--- src/rtl/matrix_sub_sequencer_pkg.sv ---
// Shared constants, state encoding and element addressing for the matrix subtraction sequencer.
package matrix_sub_sequencer_pkg;

    localparam int ELEM_W = 8;
    localparam int N_ELEM = 25;
    localparam int MAT_W  = ELEM_W * N_ELEM;
    localparam int IDX_W  = 5;

    localparam logic [IDX_W-1:0] LAST_IDX = IDX_W'(N_ELEM - 1);

    typedef enum logic [2:0] {
        ST_IDLE   = 3'd0,
        ST_LOAD_A = 3'd1,
        ST_LOAD_B = 3'd2,
        ST_EXEC   = 3'd3,
        ST_OUT    = 3'd4
    } state_t;

    // Element i lives at bits [ELEM_W*i +: ELEM_W] of a packed matrix.
    function automatic int elem_lsb(input int idx);
        return idx * ELEM_W;
    endfunction

endpackage

--- src/rtl/matrix_sub_sequencer_subtractor.sv ---
// Combinational 5x5 signed 8-bit matrix subtractor: R = A - B with wraparound and OR-ed overflow.
module MatrixSubtractor
    import matrix_sub_sequencer_pkg::*;
(
    input  logic [MAT_W-1:0] matrix_a,
    input  logic [MAT_W-1:0] matrix_b,
    output logic [MAT_W-1:0] result_out,
    output logic             overflow
);

    logic [ELEM_W-1:0] a_e;
    logic [ELEM_W-1:0] b_e;
    logic [ELEM_W-1:0] d_e;

    always_comb begin
        result_out = '0;
        overflow   = 1'b0;
        a_e        = '0;
        b_e        = '0;
        d_e        = '0;
        for (int i = 0; i < N_ELEM; i++) begin
            a_e = matrix_a[elem_lsb(i) +: ELEM_W];
            b_e = matrix_b[elem_lsb(i) +: ELEM_W];
            d_e = a_e - b_e;
            result_out[elem_lsb(i) +: ELEM_W] = d_e;
            // Signed subtract overflows only when operand signs differ and the result flips away from A.
            overflow = overflow | ((a_e[ELEM_W-1] != b_e[ELEM_W-1]) && (d_e[ELEM_W-1] != a_e[ELEM_W-1]));
        end
    end

endmodule

--- src/rtl/matrix_sub_sequencer.sv ---
// Byte-serial load / execute / stream-out sequencer around the matrix subtractor.
//   state   | meaning
//   IDLE    | waiting for start
//   LOAD_A  | accepting 25 elements of A
//   LOAD_B  | accepting 25 elements of B
//   EXEC    | one cycle: capture difference and overflow
//   OUT     | streaming 25 result elements
module matrix_sub_sequencer
    import matrix_sub_sequencer_pkg::*;
(
    input  logic              clk,
    input  logic              rst_n,
    input  logic              start,
    input  logic              clear,
    input  logic              in_valid,
    input  logic [ELEM_W-1:0] in_data,
    output logic              in_ready,
    output logic              out_valid,
    output logic [ELEM_W-1:0] out_data,
    input  logic              out_ready,
    output logic              out_last,
    output logic              busy,
    output logic              done,
    output logic              overflow
);

    state_t           state;
    logic [IDX_W-1:0] idx;
    logic [MAT_W-1:0] a_reg;
    logic [MAT_W-1:0] b_reg;
    logic [MAT_W-1:0] r_reg;
    logic [MAT_W-1:0] sub_result;
    logic             sub_overflow;

    MatrixSubtractor u_subtractor (
        .matrix_a   (a_reg),
        .matrix_b   (b_reg),
        .result_out (sub_result),
        .overflow   (sub_overflow)
    );

    always_ff @(posedge clk or negedge rst_n) begin
        if (!rst_n) begin
            state    <= ST_IDLE;
            idx      <= '0;
            a_reg    <= '0;
            b_reg    <= '0;
            r_reg    <= '0;
            overflow <= 1'b0;
            done     <= 1'b0;
        end else begin
            done <= 1'b0;
            // clear outranks start and every handshake; data registers are deliberately kept.
            if (clear) begin
                state    <= ST_IDLE;
                idx      <= '0;
                overflow <= 1'b0;
            end else begin
                case (state)
                    ST_IDLE: begin
                        if (start) begin
                            state    <= ST_LOAD_A;
                            idx      <= '0;
                            overflow <= 1'b0;
                        end
                    end
                    ST_LOAD_A: begin
                        if (in_valid) begin
                            a_reg[elem_lsb(int'(idx)) +: ELEM_W] <= in_data;
                            if (idx == LAST_IDX) begin
                                state <= ST_LOAD_B;
                                idx   <= '0;
                            end else begin
                                idx <= idx + IDX_W'(1);
                            end
                        end
                    end
                    ST_LOAD_B: begin
                        if (in_valid) begin
                            b_reg[elem_lsb(int'(idx)) +: ELEM_W] <= in_data;
                            if (idx == LAST_IDX) begin
                                state <= ST_EXEC;
                                idx   <= '0;
                            end else begin
                                idx <= idx + IDX_W'(1);
                            end
                        end
                    end
                    ST_EXEC: begin
                        r_reg    <= sub_result;
                        overflow <= sub_overflow;
                        state    <= ST_OUT;
                        idx      <= '0;
                    end
                    ST_OUT: begin
                        if (out_ready) begin
                            if (idx == LAST_IDX) begin
                                state <= ST_IDLE;
                                idx   <= '0;
                                done  <= 1'b1;
                            end else begin
                                idx <= idx + IDX_W'(1);
                            end
                        end
                    end
                    default: begin
                        state <= ST_IDLE;
                        idx   <= '0;
                    end
                endcase
            end
        end
    end

    assign in_ready  = (state == ST_LOAD_A) || (state == ST_LOAD_B);
    assign out_valid = (state == ST_OUT);
    assign out_last  = out_valid && (idx == LAST_IDX);
    assign busy      = (state != ST_IDLE);
    assign out_data  = out_valid ? r_reg[elem_lsb(int'(idx)) +: ELEM_W] : '0;

endmodule

--- config.mk ---
export PLATFORM = asap7
export DESIGN_NAME = matrix_sub_sequencer
export DESIGN_NICKNAME = d
export VERILOG_FILES = /design/src/rtl/matrix_sub_sequencer_pkg.sv /design/src/rtl/matrix_sub_sequencer_subtractor.sv /design/src/rtl/matrix_sub_sequencer.sv
export SDC_FILE = /design/constraint.sdc
export NUM_CORES = 2
export LEC_CHECK = 0
export BUFFER_PORTS_ARGS = -buffer_cell BUFx2_ASAP7_75t_R
export CORE_UTILIZATION = 59
export CORNER = WC
export CTS_BUF_LIST = BUFx4_ASAP7_75t_R
export DETAILED_ROUTE_END_ITERATION = 12
export GPL_ROUTABILITY_DRIVEN = 0
export GPL_TIMING_DRIVEN = 0
export PLACE_DENSITY_LB_ADDON = 0.08
export SYNTH_ARGS = -nofsm -noshare
export SYNTH_HDL_FRONTEND = slang
export SYNTH_HIERARCHICAL = 1
export SYNTH_MINIMUM_KEEP_SIZE = 0
export SYNTH_SLANG_ARGS = --single-unit
--- constraint.sdc ---
# times in ps, capacitances in fF
create_clock -name clk -period 876 [get_ports clk]
set_clock_uncertainty 10 [all_clocks]
set_input_delay 131.4 -clock clk [delete_from_list [all_inputs] [get_ports clk]]
set_output_delay 131.4 -clock clk [all_outputs]
set_load 1 [all_outputs]
--- asap7_excerpts/config.mk ---
# Some lines of asap7/config.mk
# The design's config.mk overrides what is set with ?=.
export DONT_USE_CELLS          = *x1p*_ASAP7* *xp*_ASAP7*
export DONT_USE_CELLS          += SDF* ICG*
export MIN_ROUTING_LAYER       ?= M2
export MIN_CLK_ROUTING_LAYER   ?= M4
export MAX_ROUTING_LAYER       ?= M7
--- asap7_excerpts/tech.lef ---
# Some lines of asap7/lef/asap7_tech_1x_201209.lef
LAYER M2
  TYPE ROUTING ;
  DIRECTION HORIZONTAL ;
  WIDTH 0.018 ;
  PITCH 0.045 0.036 ;
END M2
LAYER M3
  TYPE ROUTING ;
  DIRECTION VERTICAL ;
  PITCH 0.036 ;
  WIDTH 0.018 ;
END M3
LAYER M4
  TYPE ROUTING ;
  DIRECTION HORIZONTAL ;
  PITCH 0.048 ;
  WIDTH 0.024 ;
END M4
LAYER M5
  TYPE ROUTING ;
  DIRECTION VERTICAL ;
  PITCH 0.048 ;
  WIDTH 0.024 ;
END M5
LAYER M6
  TYPE ROUTING ;
  DIRECTION HORIZONTAL ;
  PITCH 0.064 ;
  WIDTH 0.032 ;
END M6
LAYER M7
  TYPE ROUTING ;
  DIRECTION VERTICAL ;
  PITCH 0.064 ;
  WIDTH 0.032 ;
  TYPE ROUTING ;
  DIRECTION VERTICAL ;
END M7
# Some lines of asap7/lef/asap7sc7p5t_28_R_1x_220121a.lef
SITE asap7sc7p5t
  CLASS CORE ;
  SIZE 0.054 BY 0.270 ;
END asap7sc7p5t
--- asap7_excerpts/setRC.tcl ---
# Some lines of asap7/setRC.tcl
# kohm/um and fF/um, for estimates until the routed wires are extracted.
set_layer_rc -layer M2 -resistance 4.62311E-02 -capacitance 1.84542E-01
set_layer_rc -layer M3 -resistance 3.63251E-02 -capacitance 1.53955E-01
set_layer_rc -layer M4 -resistance 2.03083E-02 -capacitance 1.89434E-01
set_layer_rc -layer M5 -resistance 1.93005E-02 -capacitance 1.71593E-01
set_layer_rc -layer M6 -resistance 1.18619E-02 -capacitance 1.76146E-01
set_layer_rc -layer M7 -resistance 1.25311E-02 -capacitance 1.47030E-01
set_wire_rc -signal -resistance 3.23151E-02 -capacitance 1.73323E-01
set_wire_rc -clock -resistance 5.13971E-02 -capacitance 1.44549E-01
--- asap7_excerpts/cells.lib ---
/* An excerpt, not the whole library; the values are those that the flow read. It holds, for a
   selection of cell families, the type with the most instances after synthesis. It also covers part
   of the worst setup path after synthesis. Delay tables are given for some arcs of that path, cut
   to the rows and columns near its slews and loads. Where several tables fit an arc's edges, the
   slowest sets its delay; tables that set no delay on this path are left out. All files have the
   units and conditions of the first. Everything else is left out. */
/* asap7/lib/NLDM/asap7sc7p5t_AO_RVT_SS_nldm_211120.lib.gz */
library (asap7sc7p5t_AO_RVT_SS_nldm_211120) {
  delay_model : table_lookup;
  capacitive_load_unit (1,ff);
  leakage_power_unit : "1pW";
  time_unit : "1ps";
  voltage_unit : "1V";
  nom_temperature : 100;
  nom_voltage : 0.63;
  operating_conditions (PVT_0P63V_100C) {
    process : 1;
    temperature : 100;
    voltage : 0.63;
  }
  lu_table_template (delay_template_7x7_x1) {
    variable_1 : input_net_transition;
    variable_2 : total_output_net_capacitance;
  }
  cell (AO21x1_ASAP7_75t_R) {
    area : 0.08748;
    leakage_power () {
      value : 1595.57;
    }
    pin (Y) {
      direction : output;
      function : "(A1 * A2) + (B)";
      max_capacitance : 46.08;
    }
    pin (A1) {
      direction : input;
      capacitance : 0.514506;
    }
    pin (A2) {
      direction : input;
      capacitance : 0.528252;
    }
    pin (B) {
      direction : input;
      capacitance : 0.529141;
    }
  }
  cell (AOI21x1_ASAP7_75t_R) {
    area : 0.11664;
    pin (Y) {
      direction : output;
      function : "(!A1 * !B) + (!A2 * !B)";
      max_capacitance : 23.04;
      timing () {
        related_pin : "B";
        timing_sense : negative_unate;
        timing_type : combinational;
        when : "(A1 * !A2)";
        cell_fall (delay_template_7x7_x1) {
          index_1 ("5, 10, 20");
          index_2 ("0.72, 1.44, 2.88");
          values ( \
            "8.94355, 11.7421, 17.096", \
            "10.7954, 13.5252, 18.9195", \
            "14.2213, 17.3243, 22.6154" \
          );
        }
      }
    }
    pin (A1) {
      direction : input;
      capacitance : 1.02945;
    }
    pin (A2) {
      direction : input;
      capacitance : 0.885352;
    }
    pin (B) {
      direction : input;
      capacitance : 1.06635;
    }
  }
}
/* asap7/lib/NLDM/asap7sc7p5t_INVBUF_RVT_SS_nldm_220122.lib.gz */
library (asap7sc7p5t_INVBUF_RVT_SS_nldm_211120) {
  lu_table_template (delay_template_7x7_x1) {
    variable_1 : input_net_transition;
    variable_2 : total_output_net_capacitance;
  }
  cell (INVx1_ASAP7_75t_R) {
    area : 0.04374;
    leakage_power () {
      value : 707.158;
    }
    pin (Y) {
      direction : output;
      function : "!A";
      max_capacitance : 46.08;
      timing () {
        related_pin : "A";
        timing_sense : negative_unate;
        timing_type : combinational;
        cell_rise (delay_template_7x7_x1) {
          index_1 ("20, 40, 80, 160");
          index_2 ("0.72, 1.44, 2.88");
          values ( \
            "15.21, 20.0288, 29.3156", \
            "20.1677, 26.8262, 36.9058", \
            "26.7299, 36.0015, 49.924", \
            "35.0102, 47.861, 67.3146" \
          );
        }
      }
    }
    pin (A) {
      direction : input;
      capacitance : 0.578766;
    }
  }
}
/* asap7/lib/NLDM/asap7sc7p5t_SEQ_RVT_SS_nldm_220123.lib */
library (asap7sc7p5t_SEQ_RVT_SS_nldm_220123) {
  lu_table_template (delay_template_7x7) {
    variable_1 : input_net_transition;
    variable_2 : total_output_net_capacitance;
  }
  cell (DFFASRHQNx1_ASAP7_75t_R) {
    area : 0.37908;
    leakage_power () {
      value : 4004.39;
    }
    pin (QN) {
      direction : output;
      function : "IQN";
      max_capacitance : 46.08;
      timing () {
        related_pin : "CLK";
        timing_sense : non_unate;
        timing_type : rising_edge;
        cell_fall (delay_template_7x7) {
          index_1 ("5, 10");
          index_2 ("0.72, 1.44, 2.88");
          values ( \
            "80.3453, 89.6984, 103.894", \
            "82.1774, 91.5516, 105.75" \
          );
        }
      }
    }
    pin (CLK) {
      direction : input;
      capacitance : 0.433982;
    }
    pin (D) {
      direction : input;
      capacitance : 0.527811;
    }
    pin (RESETN) {
      direction : input;
      capacitance : 0.704025;
    }
    pin (SETN) {
      direction : input;
      capacitance : 1.02641;
    }
    ff (IQN,IQNN) {
      clear : "!SETN";
      clocked_on : "CLK";
      next_state : "!D";
      preset : "!RESETN";
    }
  }
}
/* asap7/lib/NLDM/asap7sc7p5t_SIMPLE_RVT_SS_nldm_211120.lib.gz */
library (asap7sc7p5t_SIMPLE_RVT_SS_nldm_211120) {
  lu_table_template (delay_template_7x7_x1) {
    variable_1 : input_net_transition;
    variable_2 : total_output_net_capacitance;
  }
  cell (NOR2x1_ASAP7_75t_R) {
    area : 0.08748;
    leakage_power () {
      value : 1352.53;
    }
    pin (Y) {
      direction : output;
      function : "(!A * !B)";
      max_capacitance : 46.08;
      timing () {
        related_pin : "A";
        timing_sense : negative_unate;
        timing_type : combinational;
        cell_fall (delay_template_7x7_x1) {
          index_1 ("40, 80, 160");
          index_2 ("0.72, 1.44");
          values ( \
            "23.6587, 28.3449", \
            "32.5823, 38.8807", \
            "45.3184, 54.0087" \
          );
        }
      }
    }
    pin (A) {
      direction : input;
      capacitance : 0.940205;
    }
    pin (B) {
      direction : input;
      capacitance : 0.955654;
    }
  }
}
# == Word level (Yosys, flattened, before mapping) ==
# Index checks and enable logic that the tools add are counted.
# totals
n_memories,0
word_cells,187
reg_bits,610
latchBits,0
out_inout_bits,14
rom_bits,0
ram_bits,0
# op_classes
n_lt_le_gt_ge,0
mul,0
n_div,0
eq_ne,63
n_addsub,27
reduce_logical,37
mux,25
n_bitwise,25
n_shift,3
# op_table
cell,n
$bwmux W200,2
$shift A8 B33 Y200 const A,1
$shiftx A200 B9 Y8,1
$shiftx A8 B33 Y200,1
$sub A8 B8 Y8,25
$ne A1 B1 Y1,50
$neg A8 Y33,1
$logic_and A1 B1 Y1,26
$mux W5,5
$mux W3,8
$or A1 B1 Y1,24
$ne A3 B3 Y1 const B,5
$pmux W3 S5,1
$pmux W5 S3,1
$reduce_and A3 Y1,3
$mux W8,1
$reduce_and A7 Y1,1
$eq A3 B2 Y1 const B,2
$mux W1,6
$ne A3 B2 Y1 const B,2
$reduce_bool A3 Y1,2
$add A5 B1 Y5 const B,1
$eq A5 B5 Y1 const B,1
$reduce_and A2 Y1,2
other kinds (8),8

# == Logic depth before layout (Yosys ltp) ==
# logic_depth
word_depth,29
depth_mapped,22

# == Hierarchy ==
# The synthesis kept the hierarchy.
# modules_own_cells
module,n_inst,seq_area_each_um2,area_each_um2,cells_per_inst
matrix_sub_sequencer,1,231.239,427.092,2981
MatrixSubtractor,1,0.000,96.797,886

# == Worst setup path before layout ==
# No wires, ideal clock.
# synth_path
path_type,flip-flop to flip-flop
startpoint,register a_reg[168]
endpoint,register overflow
stages_incl_launch_ff,23
path_buffers,1
period_less_slack_ps,944.5
setup_ps,11.2
path_slack_ps,-68.5
t_arrival_ps,923.4
cell_sequence,DFFASRHQNx1 INVx1 INVx1 NAND2x1 MAJx2 OA21x2 AOI21x1 FAx1 INVx1 FAx1 INVx1 FAx1 INVx1 FAx1 NOR2x1 AO32x1 OR4x1 OR4x1 OR4x1 OR5x1 OR4x1 AO32x1 BUFx2
# synth_between
elab_chain_len,9
# synth_lines
element,line_no,text
start: declaration,matrix_sub_sequencer.sv:29,logic [MAT_W-1:0] a_reg;
start signal: indexed assignment,matrix_sub_sequencer.sv:69,a_reg[elem_lsb(int'(idx)) +: ELEM_W] <= in_data;
$sub A8 B8 Y8,matrix_sub_sequencer_subtractor.sv:24,d_e = a_e - b_e;
$ne A1 B1 Y1,matrix_sub_sequencer_subtractor.sv:27,overflow = overflow | ((a_e[ELEM_W-1] != b_e[ELEM_W-1]) && (d_e[ELEM_W-1] != a_e[ELEM_W-1]));
$logic_and A1 B1 Y1,matrix_sub_sequencer_subtractor.sv:27,
$or A1 B1 Y1 (4 in a row),matrix_sub_sequencer_subtractor.sv:27,
via sub_overflow,matrix_sub_sequencer.sv:33,logic sub_overflow;
$pmux W1 S2,matrix_sub_sequencer.sv:59,case (state)
$mux W1,matrix_sub_sequencer.sv:54,if (clear) begin
end signal: assignment,matrix_sub_sequencer.sv:91,overflow <= sub_overflow;
end: declaration,matrix_sub_sequencer.sv:24,output logic overflow
# The timed path passes the listed nets, and every way through them passes these cells.
# A chain may end at the register's enable or synchronous reset.

# == Final worst setup path ==
# layout_path
startpoint,register a_reg[192]
endpoint,register overflow
# layout_between
elab_chain_len,6
# layout_lines
element,line_no
$sub A8 B8 Y8,matrix_sub_sequencer_subtractor.sv:24
$ne A1 B1 Y1,matrix_sub_sequencer_subtractor.sv:27
$logic_and A1 B1 Y1,matrix_sub_sequencer_subtractor.sv:27
$or A1 B1 Y1,matrix_sub_sequencer_subtractor.sv:27
via sub_overflow,matrix_sub_sequencer.sv:33
$pmux W1 S2,matrix_sub_sequencer.sv:59
$mux W1,matrix_sub_sequencer.sv:54
# The timed path passes the listed nets, and every way through them passes these cells.

# == The excerpt's cells in the synthesized netlist ==
# synth_cells_by_type
cell_type,n,area_um2
INVx1,790,34.555
DFFASRHQNx1,610,231.239
AO21x1,528,46.189
NOR2x1,430,37.616
AOI21x1,15,1.750
other types (40),1494,172.540
total,3867,523.889

# == Slew, load and delay along the worst setup path after synthesis ==
# No wires, ideal clock.
# synth_path_start
path_type,flip-flop to flip-flop
launch_clock_arrival_ps,0.0
# synth_arcs
cell_type,pins,edges,input_slew_ps,fanout,load_cap_fF,arc_delay_ps,out_arrival_ps
DFFASRHQNx1,CLK -> QN,rise -> fall,0.0,2,1.52,88.6,88.6
INVx1,A -> Y,fall -> rise,45.7,2,1.36,27.4,116.0
INVx1,A -> Y,rise -> fall,32.1,1,0.89,17.3,133.3
NAND2x1,A -> Y,fall -> rise,17.5,2,2.27,29.7,163.0
MAJx2,C -> Y,rise -> rise,43.2,1,0.53,39.7,202.7
OA21x2,B -> Y,rise -> rise,14.3,1,1.07,32.3,235.0
AOI21x1,B -> Y,rise -> fall,17.0,1,1.40,16.0,251.0
FAx1,CI -> CON,fall -> rise,25.9,1,0.58,32.0,283.0
INVx1,A -> Y,rise -> fall,52.3,1,1.40,25.8,308.8
FAx1,CI -> CON,fall -> rise,26.8,1,0.58,32.3,341.1
INVx1,A -> Y,rise -> fall,52.5,1,1.40,25.9,366.9
FAx1,CI -> CON,fall -> rise,26.9,1,0.58,32.3,399.2
INVx1,A -> Y,rise -> fall,52.5,1,1.40,25.9,425.1
FAx1,CI -> CON,fall -> rise,26.9,3,2.27,54.4,479.4
NOR2x1,A -> Y,rise -> fall,95.6,1,0.37,31.8,511.2
AO32x1,B2 -> Y,fall -> fall,29.7,1,0.52,48.8,560.0
OR4x1,D -> Y,fall -> fall,17.4,1,0.52,57.5,617.6
OR4x1,D -> Y,fall -> fall,20.3,1,0.51,57.9,675.5
OR4x1,B -> Y,fall -> fall,20.2,1,0.43,53.8,729.3
OR5x1,B -> Y,fall -> fall,19.4,1,0.51,63.9,793.1
OR4x1,C -> Y,fall -> fall,23.7,1,0.37,56.3,849.4
AO32x1,B2 -> Y,fall -> fall,18.7,1,0.51,45.2,894.6
BUFx2,A -> Y,fall -> fall,16.6,1,0.52,28.8,923.4
# synth_path_end
t_arrival_ps,923.4
required_time_ps,854.8
path_slack_ps,-68.5

==> run summary <==
The first global-routing pass estimated 18.6 mm of wire. The tool flagged a number of max-cap violations equal to 0. The run gives 0.477 as the relative slew slack. Most common cell after layout, fill and taps aside: INVx1.

The total overflow left after global routing is 0. The number of antenna-violating nets in the routed design came out at 0. The final clock period utilization by the worst path is 1.11, and the sum of buffers and inverters on the critical path is 5. Number of design rule violations left after detail routing: 0. The cell with the largest stage delay on the worst path is DFFASRHQNx1.

The area growth from synthesis to layout is 11.7%. The post-synthesis async set-or-reset flop share is 1.00, and the overall die width is 31.8 µm. The via count of the first global-routing pass was 31,600.

Entering global routing, the biggest net connects 74 pins. The analysis attributes to cell leakage a power of 6.82 µW. The number of CTS-inserted buffers is 108. The number of library cell types mapped by synthesis was 45; the power density over cell area was 3540 nW/µm². After the last flow step, the layout net total stands at 4,760. At the later pin of the worst-skew pair, clock insertion delay measures 173 ps.

The count of endpoints failing setup in the final report was 1; the number of clock sinks was 610. STA puts the critical path data arrival time at 1127 ps. The number of synthesized register bits is 610. After detailed routing, the average wire length per cell comes to 2.54 µm. TritonCTS built the clock tree. For the maximum operating frequency, the log shows 1.02 GHz.

For the fraction of the yosys area taken by sequential cells, the log shows 0.441. The setup slack at placement was -149 ps; the number of pins exceeding their max-slew limit in the final report was 0. Clock-pin transition on the worst setup and hold timing paths: 28 ps. Number of DRC markers after the initial detailed-route iteration: 1,016. In the layout the commonest cells are INVx1, DFFASRHQNx1, TIEHIx1, AO21x1, NOR2x1. Including well taps, the total number of placed cells is 4,789.

The run gives 0.593 as the initial standard-cell utilization of the core. The core region is 884 µm². For the H-tree depth, the log shows 3. The checks that failed: negative setup slack. The root cell of the clock tree is BUFx4.

The final critical-path required period is 977 ps. The tools report the final routed wirelength across all metal layers as 12.7 mm. Detailed placement finished with a half-perimeter wire length of 9.34 mm. The number of core rows was 110; the delay of the slowest cell on the worst path was 95 ps.

The peak ir drop on the vdd network was 1.57 mV; the maximum buffer depth of the clock tree was 3. Once placement finished, the instance area stood at 565 µm². STA puts the critical path data required time at 1026 ps. Summing all non-filler instances in the final layout gives an area of 585 µm². The maximum fanout encountered on the critical timing path is 3, and the worst slack on hold paths is 24.4 ps. STA classifies the critical path endpoint as a register. Setup repair after global routing could not meet its margin everywhere. For this block, the via count after detailed routing is 36,000. The pin slew with the least headroom to its limit came out at 167 ps. Synthesis produced a netlist whose cell count is 3,867. The min-delay analysis places its worst path in the category in -> reg. 28 I/O pins were placed. The final hold violation count came out at 0.

0 antenna diodes ended up in the layout. The tools report the total routing resource utilization after global routing as 0.151. The cell family contributing the most delay on the critical path is simple AND/OR/NAND/NOR gates.

The count of yosys warnings during synthesis was 33; the mean instance size in the synthesized netlist was 0.135 µm². In the synthesized netlist the dominant register cell turns out to be DFFASRHQNx1. The run finished, with violations left. The tools report the element type at the critical path start as a register.

Dividing the detail-routed via count by the number of cells gives 7.21. The tools report the number of iterations in the first detailed-routing pass as 6. The layout cell share with drive strength beyond 1 was 0.254.

The number of port buffers works out to 27. The run gives 524 µm² as the area of the mapped netlist. Traced cell by cell, the critical path runs through INVx2, INVx1, NAND2x1, MAJx2, OA21x2, AOI21x1, FAx1, INVx1, FAx1, INVx1, FAx1, INVx1, FAx1, NOR2x1, AO21x1, OR4x1, OR4x1, OR4x1, OR5x1, OR4x1, AO32x1. The die covers 1010 µm².

The finished layout holds 4,999 standard cells, fillers aside. The run gives -101 ps as the slack of the critical path. For the count of fill cells added during filler insertion, the log shows 5,036. Measured along the y axis, the die boundary spans 31.8 µm. The critical path class is reg -> reg.
Yosys cell counts, types with 2 or more instances:
master / n / area [µm²]
AND2x2: 147 / 12.9
AND3x1: 74 / 6.47
AND4x1: 18 / 1.84
AND5x1: 2 / 0.233
AND5x2: 2 / 0.583
AO211x2: 4 / 0.933
AO21x1: 528 / 46.2
AO221x1: 6 / 0.875
AO22x1: 16 / 2.10
AO32x1: 8 / 0.933
AOI211x1: 5 / 0.875
AOI21x1: 15 / 1.75
AOI221x1: 7 / 1.43
AOI22x1: 5 / 0.729
BUFx12f: 12 / 3.15
BUFx2: 132 / 9.62
BUFx3: 60 / 5.25
BUFx6f: 36 / 5.25
DFFASRHQNx1: 610 / 231
FAx1: 93 / 19.0
INVx1: 790 / 34.6
INVx3: 2 / 0.146
INVx4: 2 / 0.175
MAJx2: 61 / 8.00
NAND2x1: 224 / 19.6
NOR2x1: 430 / 37.6
NOR3x1: 4 / 0.642
OA211x2: 101 / 11.8
OA21x2: 173 / 17.7
OA22x2: 5 / 0.729
OA31x2: 2 / 0.437
OAI21x1: 15 / 1.75
OAI22x1: 6 / 0.875
OR2x2: 16 / 1.40
OR3x1: 35 / 3.06
OR4x1: 8 / 0.816
OR5x1: 17 / 1.98
XNOR2x2: 139 / 22.3
XOR2x2: 51 / 8.18
through the flow:
step / util / TNS (ps) / power, µW
after global routing: 0.662 / -125 / 2140
final: 0.662 / -101 / 2080
after global placement: 0.634 / -738757 / 1580
after detailed placement: 0.639 / -149 / 1570
after floorplan: - / -47.9 / 1430
after CTS: 0.660 / -126 / 2060
routing by layer:
layer	wire [µm]	vias up	track usage
M7	0	-	0
M4	1970	307	0.0508
M5	413	14	0.0341
M3	6090	2702	0.299
M1	-	12800	-
M6	21	0	0
M2	4210	20200	0.365
where the power goes:
group	switching (µW)	leakage, µW	internal (µW)	total (µW)
sequential	82.2	1.62	693	777
combinational	396	4.93	402	804
clock	237	0.279	257	495
final timing paths:
path | from | endpoint | slack, ps | cells after the start
min in group asynchronous | rst_n | b_reg[138]$_DFFE_PN0P_ | 25 | 4
setup / recovery | a_reg[192]$_DFFE_PN0P_ | overflow$_DFFE_PN0P_ | -101 | 21
hold / removal | in_data[7] | b_reg[199]$_DFFE_PN0P_ | 24 | 3
max in group asynchronous | rst_n | a_reg[39]$_DFFE_PN0P_ | 513 | 7
hold reg to reg | a_reg[14]$_DFFE_PN0P_ | a_reg[14]$_DFFE_PN0P_ | 92 | 2
setup reg to reg | a_reg[192]$_DFFE_PN0P_ | overflow$_DFFE_PN0P_ | -101 | 21
kinds of logic after synthesis:
group,synth area share
buffers and inverters,0.111
AND/OR/NAND/NOR,0.167
AO/OA/AOI/OAI,0.171
flip-flops,0.441
XOR/XNOR,0.0582
adder cells (fa/ha/maj),0.0515
other,0.0000835
worst register-to-register path: cells and delay by family, from the launching register on:
| kind | cells | stage delay [ps] |
|---|---|---|
| AO/OA/AOI/OAI | 4 | 138 |
| adder cells (fa/ha/maj) | 5 | 207 |
| buffers and inverters | 5 | 126 |
| flip-flops | 1 | 95 |
| AND/OR/NAND/NOR | 7 | 388 |
final cells by class:
cell class | count | area [µm²] | area share
multi-input cells | 2222 | 235 | 0.401
well taps | 276 | 8.05 | 0.0137
clock buffers | 160 | 16.3 | 0.0279
plain buffers | 237 | 23.5 | 0.0401
flip-flops and latches | 610 | 231 | 0.395
tie cells | 610 | 26.7 | 0.0456
clock inverters | 20 | 1.20 | 0.00204
repair buffers | 70 | 9.04 | 0.0154
inverters | 794 | 34.9 | 0.0596
what timing repair did:
item	in CTS	in global routing
pin swaps	17	21
setup buffers	11	15
cloned	0	2
endpoints found under the setup margin	6	9
hold buffers	4	1
resized for setup	4	25
endpoints found under the hold margin	39	1
No activity file was read; power rests on OpenSTA's default activity.
